## config.mk

```make
export PLATFORM = asap7
export DESIGN_NAME = fetch_unit
export DESIGN_NICKNAME = d
export VERILOG_FILES = /design/src/rtl/fetch_unit.sv
export SDC_FILE = /design/constraint.sdc
export NUM_CORES = 1
export LEC_CHECK = 0
export BUFFER_PORTS_ARGS = -buffer_cell BUFx2_ASAP7_75t_R
export CAP_MARGIN = 20
export CORE_MARGIN = 0.5
export CORE_UTILIZATION = 45
export CORNER = TC
export DETAILED_ROUTE_END_ITERATION = 6
export PLACE_DENSITY = 0.71
export SLEW_MARGIN = 20
export SYNTH_ARGS = -nofsm -noshare
export SYNTH_HDL_FRONTEND = slang
export SYNTH_SLANG_ARGS = --single-unit
```

## constraint.sdc

```tcl
# times in ps, capacitances in fF
create_clock -name clock -period 320 [get_ports clock]
set_input_delay 96 -clock clock [delete_from_list [all_inputs] [get_ports clock]]
set_output_delay 96 -clock clock [all_outputs]
set_load 0.5 [all_outputs]
```

## src/rtl/fetch_unit.sv

```systemverilog
// Instruction fetch unit: walks a 16-bit program counter, requests one word at a
// time from instruction memory, holds it for the decode stage until consumed,
// and raises a sticky error if memory never answers. A redirect from execute
// overrides everything except the initial IDLE cycle.
module fetch_unit #(
  parameter logic [15:0] RESET_PC   = 16'h0000,
  parameter int          WAIT_LIMIT = 15
) (
  input  logic        clock,
  input  logic        rst,
  output logic [15:0] imem_addr,
  output logic        imem_req,
  input  logic        imem_ack,
  input  logic [15:0] imem_data,
  input  logic        jump,
  input  logic [15:0] jump_addr,
  input  logic        stall,
  output logic [15:0] instr,
  output logic [15:0] instr_pc,
  output logic        instr_valid,
  output logic        fetch_err
);

  // Counter only needs to reach WAIT_LIMIT; keep at least one bit when disabled.
  localparam int          CW       = (WAIT_LIMIT > 0) ? $clog2(WAIT_LIMIT + 1) : 1;
  localparam logic [CW-1:0] WAIT_MAX = CW'(WAIT_LIMIT);
  localparam bit          TIMEOUT_EN = (WAIT_LIMIT > 0);

  typedef enum logic [1:0] {
    IDLE  = 2'd0,
    FETCH = 2'd1,
    HOLD  = 2'd2,
    ERR   = 2'd3
  } state_t;

  state_t          state_q, state_d;
  logic [15:0]     pc_q, pc_d;
  logic [15:0]     instr_q, instr_d;
  logic [15:0]     instr_pc_q, instr_pc_d;
  logic [CW-1:0]   wait_cnt_q, wait_cnt_d;

  // State register; reset takes effect immediately, independent of the clock.
  always_ff @(posedge clock or posedge rst) begin
    if (rst) begin
      state_q    <= IDLE;
      pc_q       <= RESET_PC;
      instr_q    <= 16'h0000;
      instr_pc_q <= 16'h0000;
      wait_cnt_q <= '0;
    end else begin
      state_q    <= state_d;
      pc_q       <= pc_d;
      instr_q    <= instr_d;
      instr_pc_q <= instr_pc_d;
      wait_cnt_q <= wait_cnt_d;
    end
  end

  // Next-state logic: a redirect outside IDLE beats capture, stall and timeout.
  always_comb begin
    state_d    = state_q;
    pc_d       = pc_q;
    instr_d    = instr_q;
    instr_pc_d = instr_pc_q;
    wait_cnt_d = wait_cnt_q;

    if (jump && (state_q != IDLE)) begin
      // Any in-flight data or held word is dropped; the error flag clears.
      pc_d       = jump_addr;
      wait_cnt_d = '0;
      state_d    = FETCH;
    end else begin
      unique case (state_q)
        IDLE: begin
          state_d = FETCH;
        end
        FETCH: begin
          if (imem_ack) begin
            instr_d    = imem_data;
            instr_pc_d = pc_q;
            pc_d       = pc_q + 16'd1;   // wraps 16'hFFFF -> 16'h0000
            wait_cnt_d = '0;
            state_d    = HOLD;
          end else if (TIMEOUT_EN) begin
            if (wait_cnt_q == WAIT_MAX) begin
              state_d = ERR;
            end else begin
              wait_cnt_d = wait_cnt_q + CW'(1);
            end
          end
        end
        HOLD: begin
          if (!stall) begin
            state_d = FETCH;
          end
        end
        ERR: begin
          state_d = ERR;                 // pc frozen until redirect or reset
        end
        default: begin
          state_d = IDLE;
        end
      endcase
    end
  end

  // Outputs are pure decodes of the registered state, so they follow reset at once.
  always_comb begin
    imem_addr   = pc_q;
    imem_req    = (state_q == FETCH);
    instr_valid = (state_q == HOLD);
    fetch_err   = (state_q == ERR);
    instr       = instr_q;
    instr_pc    = instr_pc_q;
  end

endmodule

```

# Yosys cells after proc, flatten, opt, wreduce, memory -nomap -nowiden
# Cells that the tools add are included.
# totals
elab_cells	36
output_inout_bits	51
input_bits	37
regBits	54
# classes
n_reduce_logical	9
mux	12
bitwise_logic	1
n_addsub	2
n_eq_ne	7
# ops
operator	count
16-bit two-way mux	3
16-bit by 1-bit adder with 16-bit output (second input constant)	1
4-bit two-way mux	4
2-bit two-way mux	4
2-bit one-hot mux with 4 select lines	1
2-bit AND reduction	3
2-bit nonzero test	3
4-bit by 1-bit adder with 4-bit output (second input constant)	1
2-bit == test (second input constant)	2
4-bit == test (second input constant)	1
4-bit by 1-bit inequality test with 1-bit output (second input constant)	1
3-bit by 2-bit inequality test with 1-bit output (second input constant)	1
3-bit inequality test (second input constant)	1
3-bit AND reduction	1
2-bit by 1-bit == test with 1-bit output (second input constant)	1
2-bit zero test	1
1-bit logical AND	1
1-bit NOT	1

# Depth between registers and ports, before layout
# Gate-level depths: netlist of run 1.
# logic_depth
word_depth	5
mapped_depth	6
depth_no_buf	5

# Least setup slack after synthesis of run 1
# No wires, ideal clock.
# synth_timing
path_kind	input -> register
from	in imem_ack
to	reg instr_q[14], in the netlist instr[14]
setup_ps	18.8
stages	6
n_path_buf	2
t_required_ps	301.2
path_slack_ps	38.7
arrival_time_ps	262.5
cell_sequence	INVx1 OR3x1 NOR2x1 BUFx2 BUFx2 OA21x2
# synth_via
elab_chain_len	1
# synth_lines
item	line_no	text
start: declaration	13	input logic imem_ack,
3-bit AND reduction (no source line)	n/a	
end signal: assignment	53	instr_q <= instr_d;
end: declaration	38	logic [15:0] instr_q, instr_d;
# Every way passes these cells.
# A chain may end at the register's enable or synchronous reset.

# Worst setup path in the final report of run 1
# layout_timing
from	reg state_q[1]
to	out imem_req
# layout_via
elab_chain_len	1
# layout_lines
item	line_no	text
start: declaration	36	state_t state_q, state_d;
start signal: assignment	51	state_q <= state_d;
2-bit by 1-bit == test with 1-bit output	110	imem_req = (state_q == FETCH);
end: declaration	12	output logic imem_req,
# Every way passes these cells.

==> flow_metrics.env, run 1 <==
export IMPL_worstPathArrival_ps=213
export IMPL_syn_inst=279
export IMPL_drv_cap=0
export IMPL_track_usage=0.09690
export IMPL_p_per_area_nw_per_um2=10010
export IMPL_placed_cells=487
export IMPL_rsz0062_at_grt="false"
export IMPL_finalWorstSetupSlack_ps=10.59
export IMPL_power_mw=0.5128
export IMPL_ir_worst_vdd_mv=2.440
export IMPL_whs_ps=50.95
export IMPL_skew_ps=7.169
export IMPL_start_kind="flip-flop"
export IMPL_place_hpwl_um=615.9
export IMPL_reg2reg_from="imem_addr[1]"
export IMPL_fmax_mhz=3232
export IMPL_maxSlewHeadroom=0.6348
export IMPL_grt_pass1_wl_mm=1.374
export IMPL_cts_max_path_buffers=2
export IMPL_finalHoldViolCount=0
export IMPL_finalSetupTns_ps=0
export IMPL_cp_top_family="flip-flops"
export IMPL_worst_ep_required_time_ps=224
export IMPL_setup_viol=0
export IMPL_synth_cell_types=27
export IMPL_switching_share=0.3196
export IMPL_reg2reg_depth=5
export IMPL_worst_pin_slew_ps=116.9
export IMPL_crit_fanout=4
export IMPL_place_area_um2=50.45
export IMPL_initial_core_util=0.4624
export IMPL_cp_cell_sequence="BUFx3 > NAND2x1 > INVx1 > BUFx2"
export IMPL_chipHeight_um=10.36
export IMPL_r2r_slack_ps=21
export IMPL_ys_ff_latch=54
export IMPL_cts_tree="built"
export IMPL_leakage_nw=33.56
export IMPL_switchingPower_mw=0.1639
export IMPL_cts_root_buf="BUFx2"
export IMPL_remaining_drc_errors=0
export IMPL_dieArea_um2=107.3
export IMPL_hp_class="in2async"
export IMPL_cts_clk_slew_worst_paths_ps=50
export IMPL_final_area_um2=51.23
export IMPL_die_width_um=10.36
export IMPL_mostFrequentLayoutCell="BUFx2"
export IMPL_finish_utilization=0.6009
export IMPL_grt_start_max_net_pins=34
export IMPL_wl_um=824
export IMPL_viasPerCell=6.383
export IMPL_port_buffers=87
export IMPL_clock_power_share=0.181
export IMPL_cts_sinks=54
export IMPL_antenna_cells=0
export IMPL_cpPeakStageDelay_ps=69
export IMPL_rr_endpoint="imem_addr[15]"
export IMPL_slew_viol_final=0
export IMPL_place_ws_ps=20.41
export IMPL_cts_htree_levels=2
export IMPL_layout_common_cells="92 x BUFx2, 59 x INVx1, 54 x DFFASRHQNx1, 54 x TIEHIx1, 39 x OR3x1"
export IMPL_layout_drive_gt1_share=0.3995
export IMPL_fp_row_count=34
export IMPL_worst_setup_path_end_kind="primary output"
export IMPL_yosysWarnings=1
export IMPL_n_fill_cell=497
export IMPL_p_int_mw=0.3488
export IMPL_gp_congestion=0.5273
export IMPL_period_share=0.9669
export IMPL_antenna_left=0
export IMPL_fin_nets=464
export IMPL_min_period_ps=309.4
export IMPL_hold_buffers=0
export IMPL_status="completed"
export IMPL_fin_cells=496
export IMPL_via_count=3166
export IMPL_seqPwrFrac=0.474
export IMPL_syn_area_per_cell_um2=0.1413
export IMPL_pwr_share_comb=0.345
export IMPL_seq_area_frac_synth=0.5192
export IMPL_critical_path_class="reg2out"
export IMPL_grt_pass1_vias=3042
export IMPL_io_pins=88
export IMPL_drt_pre_antenna_iters=4
export IMPL_fp_coreArea_um2=85.26
export IMPL_syn_cell_area_um2=39.42
export IMPL_slowest_stage="DFFASRHQNx1"
export IMPL_post_drt_wl_per_cell_um=1.661
export IMPL_area_growth_pct=29.96
export IMPL_clk_latency_ps=60
export IMPL_drtIter0Drc=74
export IMPL_grt_overflow=0
export IMPL_cts_inserted_buffers=5
export IMPL_cp_buffers_inverters=3
[final cells by class]
cell class,instances,area (um^2),share of cell area
timing repair buffer,101,7.742,0.1511
inverter,61,2.697,0.05265
tie,54,2.362,0.04610
clock buffer,6,0.5395,0.01053
tap,68,1.983,0.03870
multi-input combinational,150,15.29,0.2985
clock inverter,2,0.1458,0.002846
sequential,54,20.47,0.3995
[power groups by stage]
| stage | registers [mW] | logic, mW | clock network [mW] |
|---|---|---|---|
| floorplan | 0.249 | 0.109 | 0 |
| global placement | 0.249 | 0.175 | 0 |
| detailed placement | 0.250 | 0.176 | 0 |
| CTS | 0.243 | 0.178 | 0.0942 |
| global route | 0.245 | 0.188 | 0.0980 |
| finish | 0.243 | 0.177 | 0.0928 |
[flip-flops by register name, summed over array words and instances (netlist names)]
| register | count |
|---|---|
| instr | 16 |
| wait_cnt_q | 4 |
| imem_addr | 16 |
| instr_pc | 16 |
| state_q | 2 |
[kinds of logic (layout without fill, tap and decap cells)]
family	Yosys count	count (layout)	share of synthesized area
buf+inv	74	170	0.09172
compound gates	67	67	0.1893
flops	54	54	0.5192
simple gates	78	78	0.1783
other cells	1	54	0.001109
xor+xnor	5	5	0.02034
[worst max-delay path by stage]
stage | from | to | slack (ps) | cells after the start
floorplan | imem_ack | instr[14] | 39 | 6
finish | state_q[1] | imem_req | 11 | 4
global placement | imem_ack | imem_addr[3] | 21 | 7
CTS | state_q[0] | imem_req | 7 | 4
global route | state_q[1] | imem_req | 2 | 4
detailed placement | imem_ack | imem_addr[3] | 20 | 7
[cell usage after synthesis (all sizes together)]
cell       instances  area, um^2
AND3               6      0.5249
XOR2               1      0.1604
BUF               13      0.9477
AOI21              4      0.4666
AO221              6      0.8748
DFFASRHQN         54       20.47
AOI221             1      0.2041
OA21              31       3.164
INV               61       2.668
OR2                2      0.1750
OR3               39       3.412
AOI211             1      0.1750
OAI22              1      0.1458
OAI21              4      0.4666
AND2              13       1.137
NOR2               6      0.5249
NAND2              3      0.2624
AO21               9      0.7873
NAND3              1      0.1604
AND4               1      0.1021
OR4                7      0.7290
OA211              8      0.9331
TIEHI              1     0.04374
XNOR2              4      0.6415
AO32               1      0.1166
AO22               1      0.1312
[per-layer routing]
metal  global-route usage  up-vias  wire [um]
M2                 0.2183     1724        300
M6                      0        0          0
M3                 0.1949      224        396
M7                      0        -          0
M5                0.03131        0         37
M4                0.03056       59         89
M1                      -     1159          -
[what timing repair did]
action,CTS,global route
pin swaps,0,0
endpoints found under the setup margin,1,1
gates resized for setup,0,1
setup buffers,1,0
Note: power is estimated with default switching activity, not from simulation.
==> inputs of run 2 (changes only) <==
--- a/config.mk
+++ b/config.mk
@@ -5,13 +5,14 @@
 export SDC_FILE = /design/constraint.sdc
 export NUM_CORES = 1
 export LEC_CHECK = 0
+export ABC_AREA = 1
 export BUFFER_PORTS_ARGS = -buffer_cell BUFx2_ASAP7_75t_R
 export CAP_MARGIN = 20
 export CORE_MARGIN = 0.5
 export CORE_UTILIZATION = 45
 export CORNER = TC
 export DETAILED_ROUTE_END_ITERATION = 6
-export PLACE_DENSITY = 0.71
+export PLACE_DENSITY = 0.73
 export SLEW_MARGIN = 20
 export SYNTH_ARGS = -nofsm -noshare
 export SYNTH_HDL_FRONTEND = slang
==> constraint.sdc (replaced) <==
# times in ps, capacitances in fF
create_clock -name clock -period 252 [get_ports clock]
set_input_delay 75.6 -clock clock [delete_from_list [all_inputs] [get_ports clock]]
set_output_delay 75.6 -clock clock [all_outputs]
set_load 0.5 [all_outputs]
==> run 2 against run 1 <==
The run now ends with negative setup slack unresolved; synthesized cell count up 14%; global-route usage down 0.65 points; worst hold slack worse by 34 ps; routed wire length up 17%; sequential share of layout area down 9.0 points; cell area up 29%; worst setup slack worse by 34 ps; power up 64%; sequential power up 37%; critical path type unchanged; largest cell class unchanged; largest power group is now combinational cells; highest routed layer unchanged.
==> flow_metrics.env, run 2 <==
export IMPL_drtIter0Drc=52
export IMPL_place_hpwl_um=642.6
export IMPL_hold_buffers=0
export IMPL_port_buffers=87
export IMPL_area_growth_pct=51.23
export IMPL_wl_m2_um=351
export IMPL_gp_congestion=0.5002
export IMPL_drt_pre_antenna_iters=3
export IMPL_yosysWarnings=1
export IMPL_syn_cell_area_um2=43.74
export IMPL_initial_core_util=0.4604
export IMPL_ir_worst_vdd_mv=4.361
export IMPL_remaining_drc_errors=0
export IMPL_syn_area_per_cell_um2=0.1371
export IMPL_final_area_um2=66.15
export IMPL_wl_um=968
export IMPL_skew_ps=7.156
export IMPL_cts_tree="built"
export IMPL_start_kind="flip-flop"
export IMPL_maxSlewHeadroom=0.7815
export IMPL_rsz0062_at_grt="true"
export IMPL_io_pins=88
export IMPL_drv_cap=0
export IMPL_cts_htree_levels=2
export IMPL_grt_pass1_wl_mm=1.442
export IMPL_fin_cells=619
export IMPL_layout_common_cells="79 x BUFx3, 78 x BUFx2, 54 x DFFASRHQNx1, 54 x TIEHIx1"
export IMPL_synth_top_area_frac=0.4680
export IMPL_seq_area_frac_synth=0.4680
export IMPL_chipHeight_um=10.86
export IMPL_p_per_area_nw_per_um2=12700
export IMPL_dieArea_um2=117.9
export IMPL_violations="negative setup slack"
export IMPL_worstPathArrival_ps=200
export IMPL_hp_class="in2async"
export IMPL_cts_inserted_buffers=5
export IMPL_grt_start_max_net_pins=38
export IMPL_dr_wl_m4_um=76
export IMPL_finalWorstSetupSlack_ps=-23.65
export IMPL_place_area_um2=55.97
export IMPL_fmax_mhz=3628
export IMPL_fp_row_count=36
export IMPL_mostFrequentLayoutCell="BUFx3"
export IMPL_placed_cells=548
export IMPL_track_usage=0.09036
export IMPL_finalHoldViolCount=0
export IMPL_fp_coreArea_um2=95.00
export IMPL_synth_top_cell_by_area="DFFASRHQNx1"
export IMPL_synthArstFlopShare=1.000
export IMPL_layout_drive_gt1_share=0.4497
export IMPL_grt_overflow=0
export IMPL_slew_viol_final=0
export IMPL_critical_path_class="reg2out"
export IMPL_via_count=3527
export IMPL_antenna_cells=0
export IMPL_cts_sinks=54
export IMPL_min_period_ps=275.6
export IMPL_period_share=1.094
export IMPL_antenna_left=0
export IMPL_viasPerCell=5.698
export IMPL_worst_setup_path_end_kind="primary output"
export IMPL_crit_fanout=2
export IMPL_post_drt_wl_per_cell_um=1.564
export IMPL_die_width_um=10.86
export IMPL_cts_root_buf="BUFx2"
export IMPL_leakage_nw=51.43
export IMPL_synth_cell_types=30
export IMPL_synth_top_flop_cell="DFFASRHQNx1"
export IMPL_worst_pin_slew_ps=69.94
export IMPL_setup_viol=34
export IMPL_syn_inst=319
export IMPL_route_m3_wl_um=513
export IMPL_cts_clk_slew_worst_paths_ps=52
export IMPL_worst_ep_required_time_ps=176
export IMPL_cts_max_path_buffers=2
export IMPL_ys_ff_latch=54
export IMPL_synthTopCellsByArea="DFFASRHQNx1 47%, NOR2x1 11%, AO21x1 8.4%, INVx1 5.8%, NAND2x1 5.8%"
export IMPL_fin_nets=584
export IMPL_yosysMostFrequentCell="INVx1"
export IMPL_grt_pass1_vias=3316
export IMPL_synth_commonest_cells="58 x INVx1, 55 x NOR2x1, 54 x DFFASRHQNx1"
export IMPL_status="finished, violations left"
export IMPL_power_mw=0.8399
export IMPL_clk_latency_ps=59
run 2: per-stage QoR:
stage,setup slack (ps),hold slack (ps),util,setup TNS [ps]
after floorplan,-10.93,56.11,-,-21.99
after global placement,2.981,58.07,0.5892,0
after detailed placement,-3.042,58.58,0.5892,-3.042
after CTS,-23.37,18.43,0.6238,-80.61
after global routing,-33.62,16.27,0.6963,-632.6
final,-23.65,17.25,0.6963,-189.7
run 2: final cells by class:
class	instances	area, um^2
Multi-Input combinational cell	191	20.14
Inverter	63	3.164
Tap cell	72	2.100
Timing Repair Buffer	178	17.38
Fill cell	505	28.85
Clock inverter	2	0.1750
Clock buffer	5	0.3645
Tie cell	54	2.362
Sequential cell	54	20.47
run 2: power breakdown:
part	switching, mW	internal (mW)
combinational	0.175	0.226
sequential	0.0450	0.288
clock	0.0812	0.0246
run 2: critical path, cell delays in order (launching register included):
cell and delay [ps]:
DFFASRHQNx1 71, BUFx3 28, BUFx6f 19, NOR2x2 8, BUFx3 15
run 2: kinds of logic (layout without fill, tap and decap cells):
| logic type | Yosys count | count (layout) | share of synthesized area |
|---|---|---|---|
| AND/OR/NAND/NOR | 109 | 109 | 0.2367 |
| AO/OA/AOI/OAI | 80 | 80 | 0.1937 |
| buffers and inverters | 73 | 248 | 0.09333 |
| flip-flops | 54 | 54 | 0.4680 |
| XOR/XNOR | 2 | 2 | 0.007333 |
| other | 1 | 54 | 0.001000 |
run 2: path summary, 6_finish.rpt:
| check | startpoint | end | slack [ps] | cells after the start |
|---|---|---|---|---|
| worst max-delay path | state_q[0] | fetch_err | -24 | 4 |
| worst min-delay path | rst | instr[3] | 17 | 2 |
| worst max register to register | state_q[1] | wait_cnt_q[1] | -16 | 10 |
| worst min register to register | instr_pc[11] | instr_pc[11] | 57 | 1 |
| max in group asynchronous | rst | state_q[1] | 156 | 3 |
| min in group clock | imem_data[3] | instr[3] | 24 | 2 |
run 2: layer usage:
metal  part of all wire  track usage
M7                    0            0
M6                    0            0
M5                0.028      0.02185
M4                0.079      0.02815
M3                 0.53       0.1850
M2                 0.36       0.2065
run 2: repair_timing:
action	4_1_cts	5_1_grt
gates resized for setup	24	67
endpoints found under the setup margin	25	56
gates cloned	0	8
hold endpoints to repair	0	0
pin swaps	0	32
setup buffers	26	31
==> inputs of run 3 (changes only) <==
--- a/config.mk
+++ b/config.mk
@@ -12,6 +12,7 @@
 export CORE_UTILIZATION = 45
 export CORNER = TC
 export DETAILED_ROUTE_END_ITERATION = 6
+export MAX_ROUTING_LAYER = M5
 export PLACE_DENSITY = 0.73
 export SLEW_MARGIN = 20
 export SYNTH_ARGS = -nofsm -noshare
==> run 3 against run 2 <==
Global-route usage up 3.1 points; sequential power is essentially flat; sequential share of layout area decreased by 0.40 points; largest power group unchanged; the run still ends with negative setup slack unresolved; largest cell class is now multi-input gates; cell count up 1.8%; combinational power rose by 3%; register-to-register slack worse by 6 ps.
==> flow_metrics.env, run 3 (synthesized netlist as in run 2, its figures left out) <==
export IMPL_antenna_cells=0
export IMPL_io_pins=88
export IMPL_cp_top_family="buffers and inverters"
export IMPL_hold_buffers=0
export IMPL_cp_buffers_inverters=5
export IMPL_worstPathArrival_ps=316
export IMPL_start_kind="flip-flop"
export IMPL_place_area_um2=56.06
export IMPL_post_drt_wl_per_cell_um=1.576
export IMPL_grt_pass1_vias=3362
export IMPL_cts_clk_slew_worst_paths_ps=51
export IMPL_mostFrequentLayoutCell="BUFx3"
export IMPL_slew_viol_final=0
export IMPL_min_period_ps=274.0
export IMPL_fin_cells=630
export IMPL_drv_cap=0
export IMPL_p_per_area_nw_per_um2=12840
export IMPL_n_fill_cell=477
export IMPL_initial_core_util=0.4604
export IMPL_slowest_stage="DFFASRHQNx1"
export IMPL_worst_pin_slew_ps=70.65
export IMPL_setup_viol=51
export IMPL_dieArea_um2=117.9
export IMPL_drtIter0Drc=74
export IMPL_route_m3_wl_um=524
export IMPL_cts_inserted_buffers=5
export IMPL_crit_fanout=7
export IMPL_clk_latency_ps=59
export IMPL_grt_start_max_net_pins=31
export IMPL_gp_congestion=0.5368
export IMPL_grt_pass1_wl_mm=1.489
export IMPL_cpPeakStageDelay_ps=75
export IMPL_port_buffers=87
export IMPL_die_width_um=10.86
export IMPL_cts_root_buf="BUFx2"
export IMPL_layout_drive_gt1_share=0.4749
export IMPL_regArea_um2=20.47
export IMPL_violations="negative setup slack"
export IMPL_reg2reg_depth=11
export IMPL_viasPerCell=5.752
export IMPL_cts_htree_levels=2
export IMPL_ir_worst_vdd_mv=4.810
export IMPL_finalHoldViolCount=0
export IMPL_critical_path_class="reg2reg"
export IMPL_reg2reg_from="state_q[0]"
export IMPL_whs_ps=18.85
export IMPL_multiInputGateArea_um2=20.81
export IMPL_chipHeight_um=10.86
export IMPL_remaining_drc_errors=0
export IMPL_status="finished, violations left"
export IMPL_rr_endpoint="imem_addr[6]"
export IMPL_place_hpwl_um=651.1
export IMPL_leakage_nw=51.20
export IMPL_drt_pre_antenna_iters=3
export IMPL_fp_coreArea_um2=95.00
export IMPL_finish_utilization=0.7055
export IMPL_rsz0062_at_grt="true"
export IMPL_fmax_mhz=3649
export IMPL_cts_max_path_buffers=2
export IMPL_placed_cells=549
export IMPL_finalWorstSetupSlack_ps=-22.04
export IMPL_layout_common_cells="104 x BUFx3, 65 x BUFx2, 54 x DFFASRHQNx1, 54 x TIEHIx1, 44 x INVx1"
export IMPL_maxSlewHeadroom=0.7792
export IMPL_fin_nets=594
export IMPL_area_growth_pct=53.23
export IMPL_grt_overflow=0
export IMPL_wl_m2_um=344
export IMPL_skew_ps=6.135
export IMPL_final_area_um2=67.02
export IMPL_hp_class="in2async"
export IMPL_track_usage=0.1217
export IMPL_dr_wl_m4_um=93
export IMPL_r2r_slack_ps=-22
export IMPL_fp_row_count=36
export IMPL_period_share=1.087
export IMPL_worst_setup_path_end_kind="flip-flop"
export IMPL_cp_cell_sequence="BUFx3 > INVx3 > BUFx3 > BUFx6f > NAND2x2 > NOR2x2 > BUFx6f > NAND2x2 > OAI21x1 > NOR2x1 > AOI21x1"
export IMPL_cts_tree="built"
export IMPL_worst_ep_required_time_ps=294
export IMPL_wl_um=993
export IMPL_cts_sinks=54
export IMPL_via_count=3624
export IMPL_antenna_left=0
==> run 3: cell types whose count changed in the layout (fill, tap and decap cells not counted), sizes merged <==
cell	before	now
BUF	183	193
NOR2	60	61
==> run 3: where the power goes <==
part | switching (mW) | internal, mW
Clock | 0.0823 | 0.0281
Combinational | 0.178 | 0.235
Sequential | 0.0480 | 0.288
==> run 3: final cells by class <==
cell class,count,share of cell area
multi-input combinational,192,0.3104
sequential,54,0.3054
tap,72,0.03132
tie,54,0.03524
clock buffer,6,0.006526
timing repair buffer,187,0.2613
inverter,63,0.04742
clock inverter,2,0.002393
==> run 3: worst max-delay path by stage <==
stage | from | endpoint | slack, ps | depth (start not counted)
6_report | state_q[0] | imem_addr[6] | -22 | 11
5_1_grt | state_q[0] | imem_addr[6] | -33 | 11
4_1_cts | state_q[0] | imem_req | -22 | 3
3_5_place_dp | state_q[1] | imem_addr[13] | -3 | 6
3_3_place_gp | state_q[1] | imem_addr[2] | 3 | 6
2_1_floorplan | state_q[0] | wait_cnt_q[1] | -11 | 8
==> run 3: what timing repair did <==
item	CTS	global route
pin swaps	7	15
setup buffers	35	33
hold endpoints to repair	0	0
setup endpoints to repair	37	67
cloned	0	6
resized for setup	36	68
==> run 3: routing by layer <==
layer,GRT usage,vias up,share of wire
M1,-,1407,-
M2,0.2160,1955,0.35
M4,0.02279,42,0.094
M5,0.02532,0,0.030
M7,-,-,0
M6,-,0,0
M3,0.1935,220,0.53
==> run 3: worst reg2reg max path, stage delays in order, from the launching register on <==
cell	delay, ps
DFFASRHQNx1	75
BUFx3	28
INVx3	9
BUFx3	17
BUFx6f	16
NAND2x2	11
NOR2x2	16
BUFx6f	25
NAND2x2	10
OAI21x1	19
NOR2x1	18
AOI21x1	14
==> run 3: per-stage QoR <==
step	worst slack [ps]	power [mW]	TNS (ps)
global route	-33.05	0.8920	-914.2
global placement	2.761	0.6360	0
detailed placement	-3.332	0.6404	-7.017
CTS	-21.54	0.7933	-150.1
floorplan	-10.93	0.5336	-21.99
finish	-22.04	0.8603	-366.5
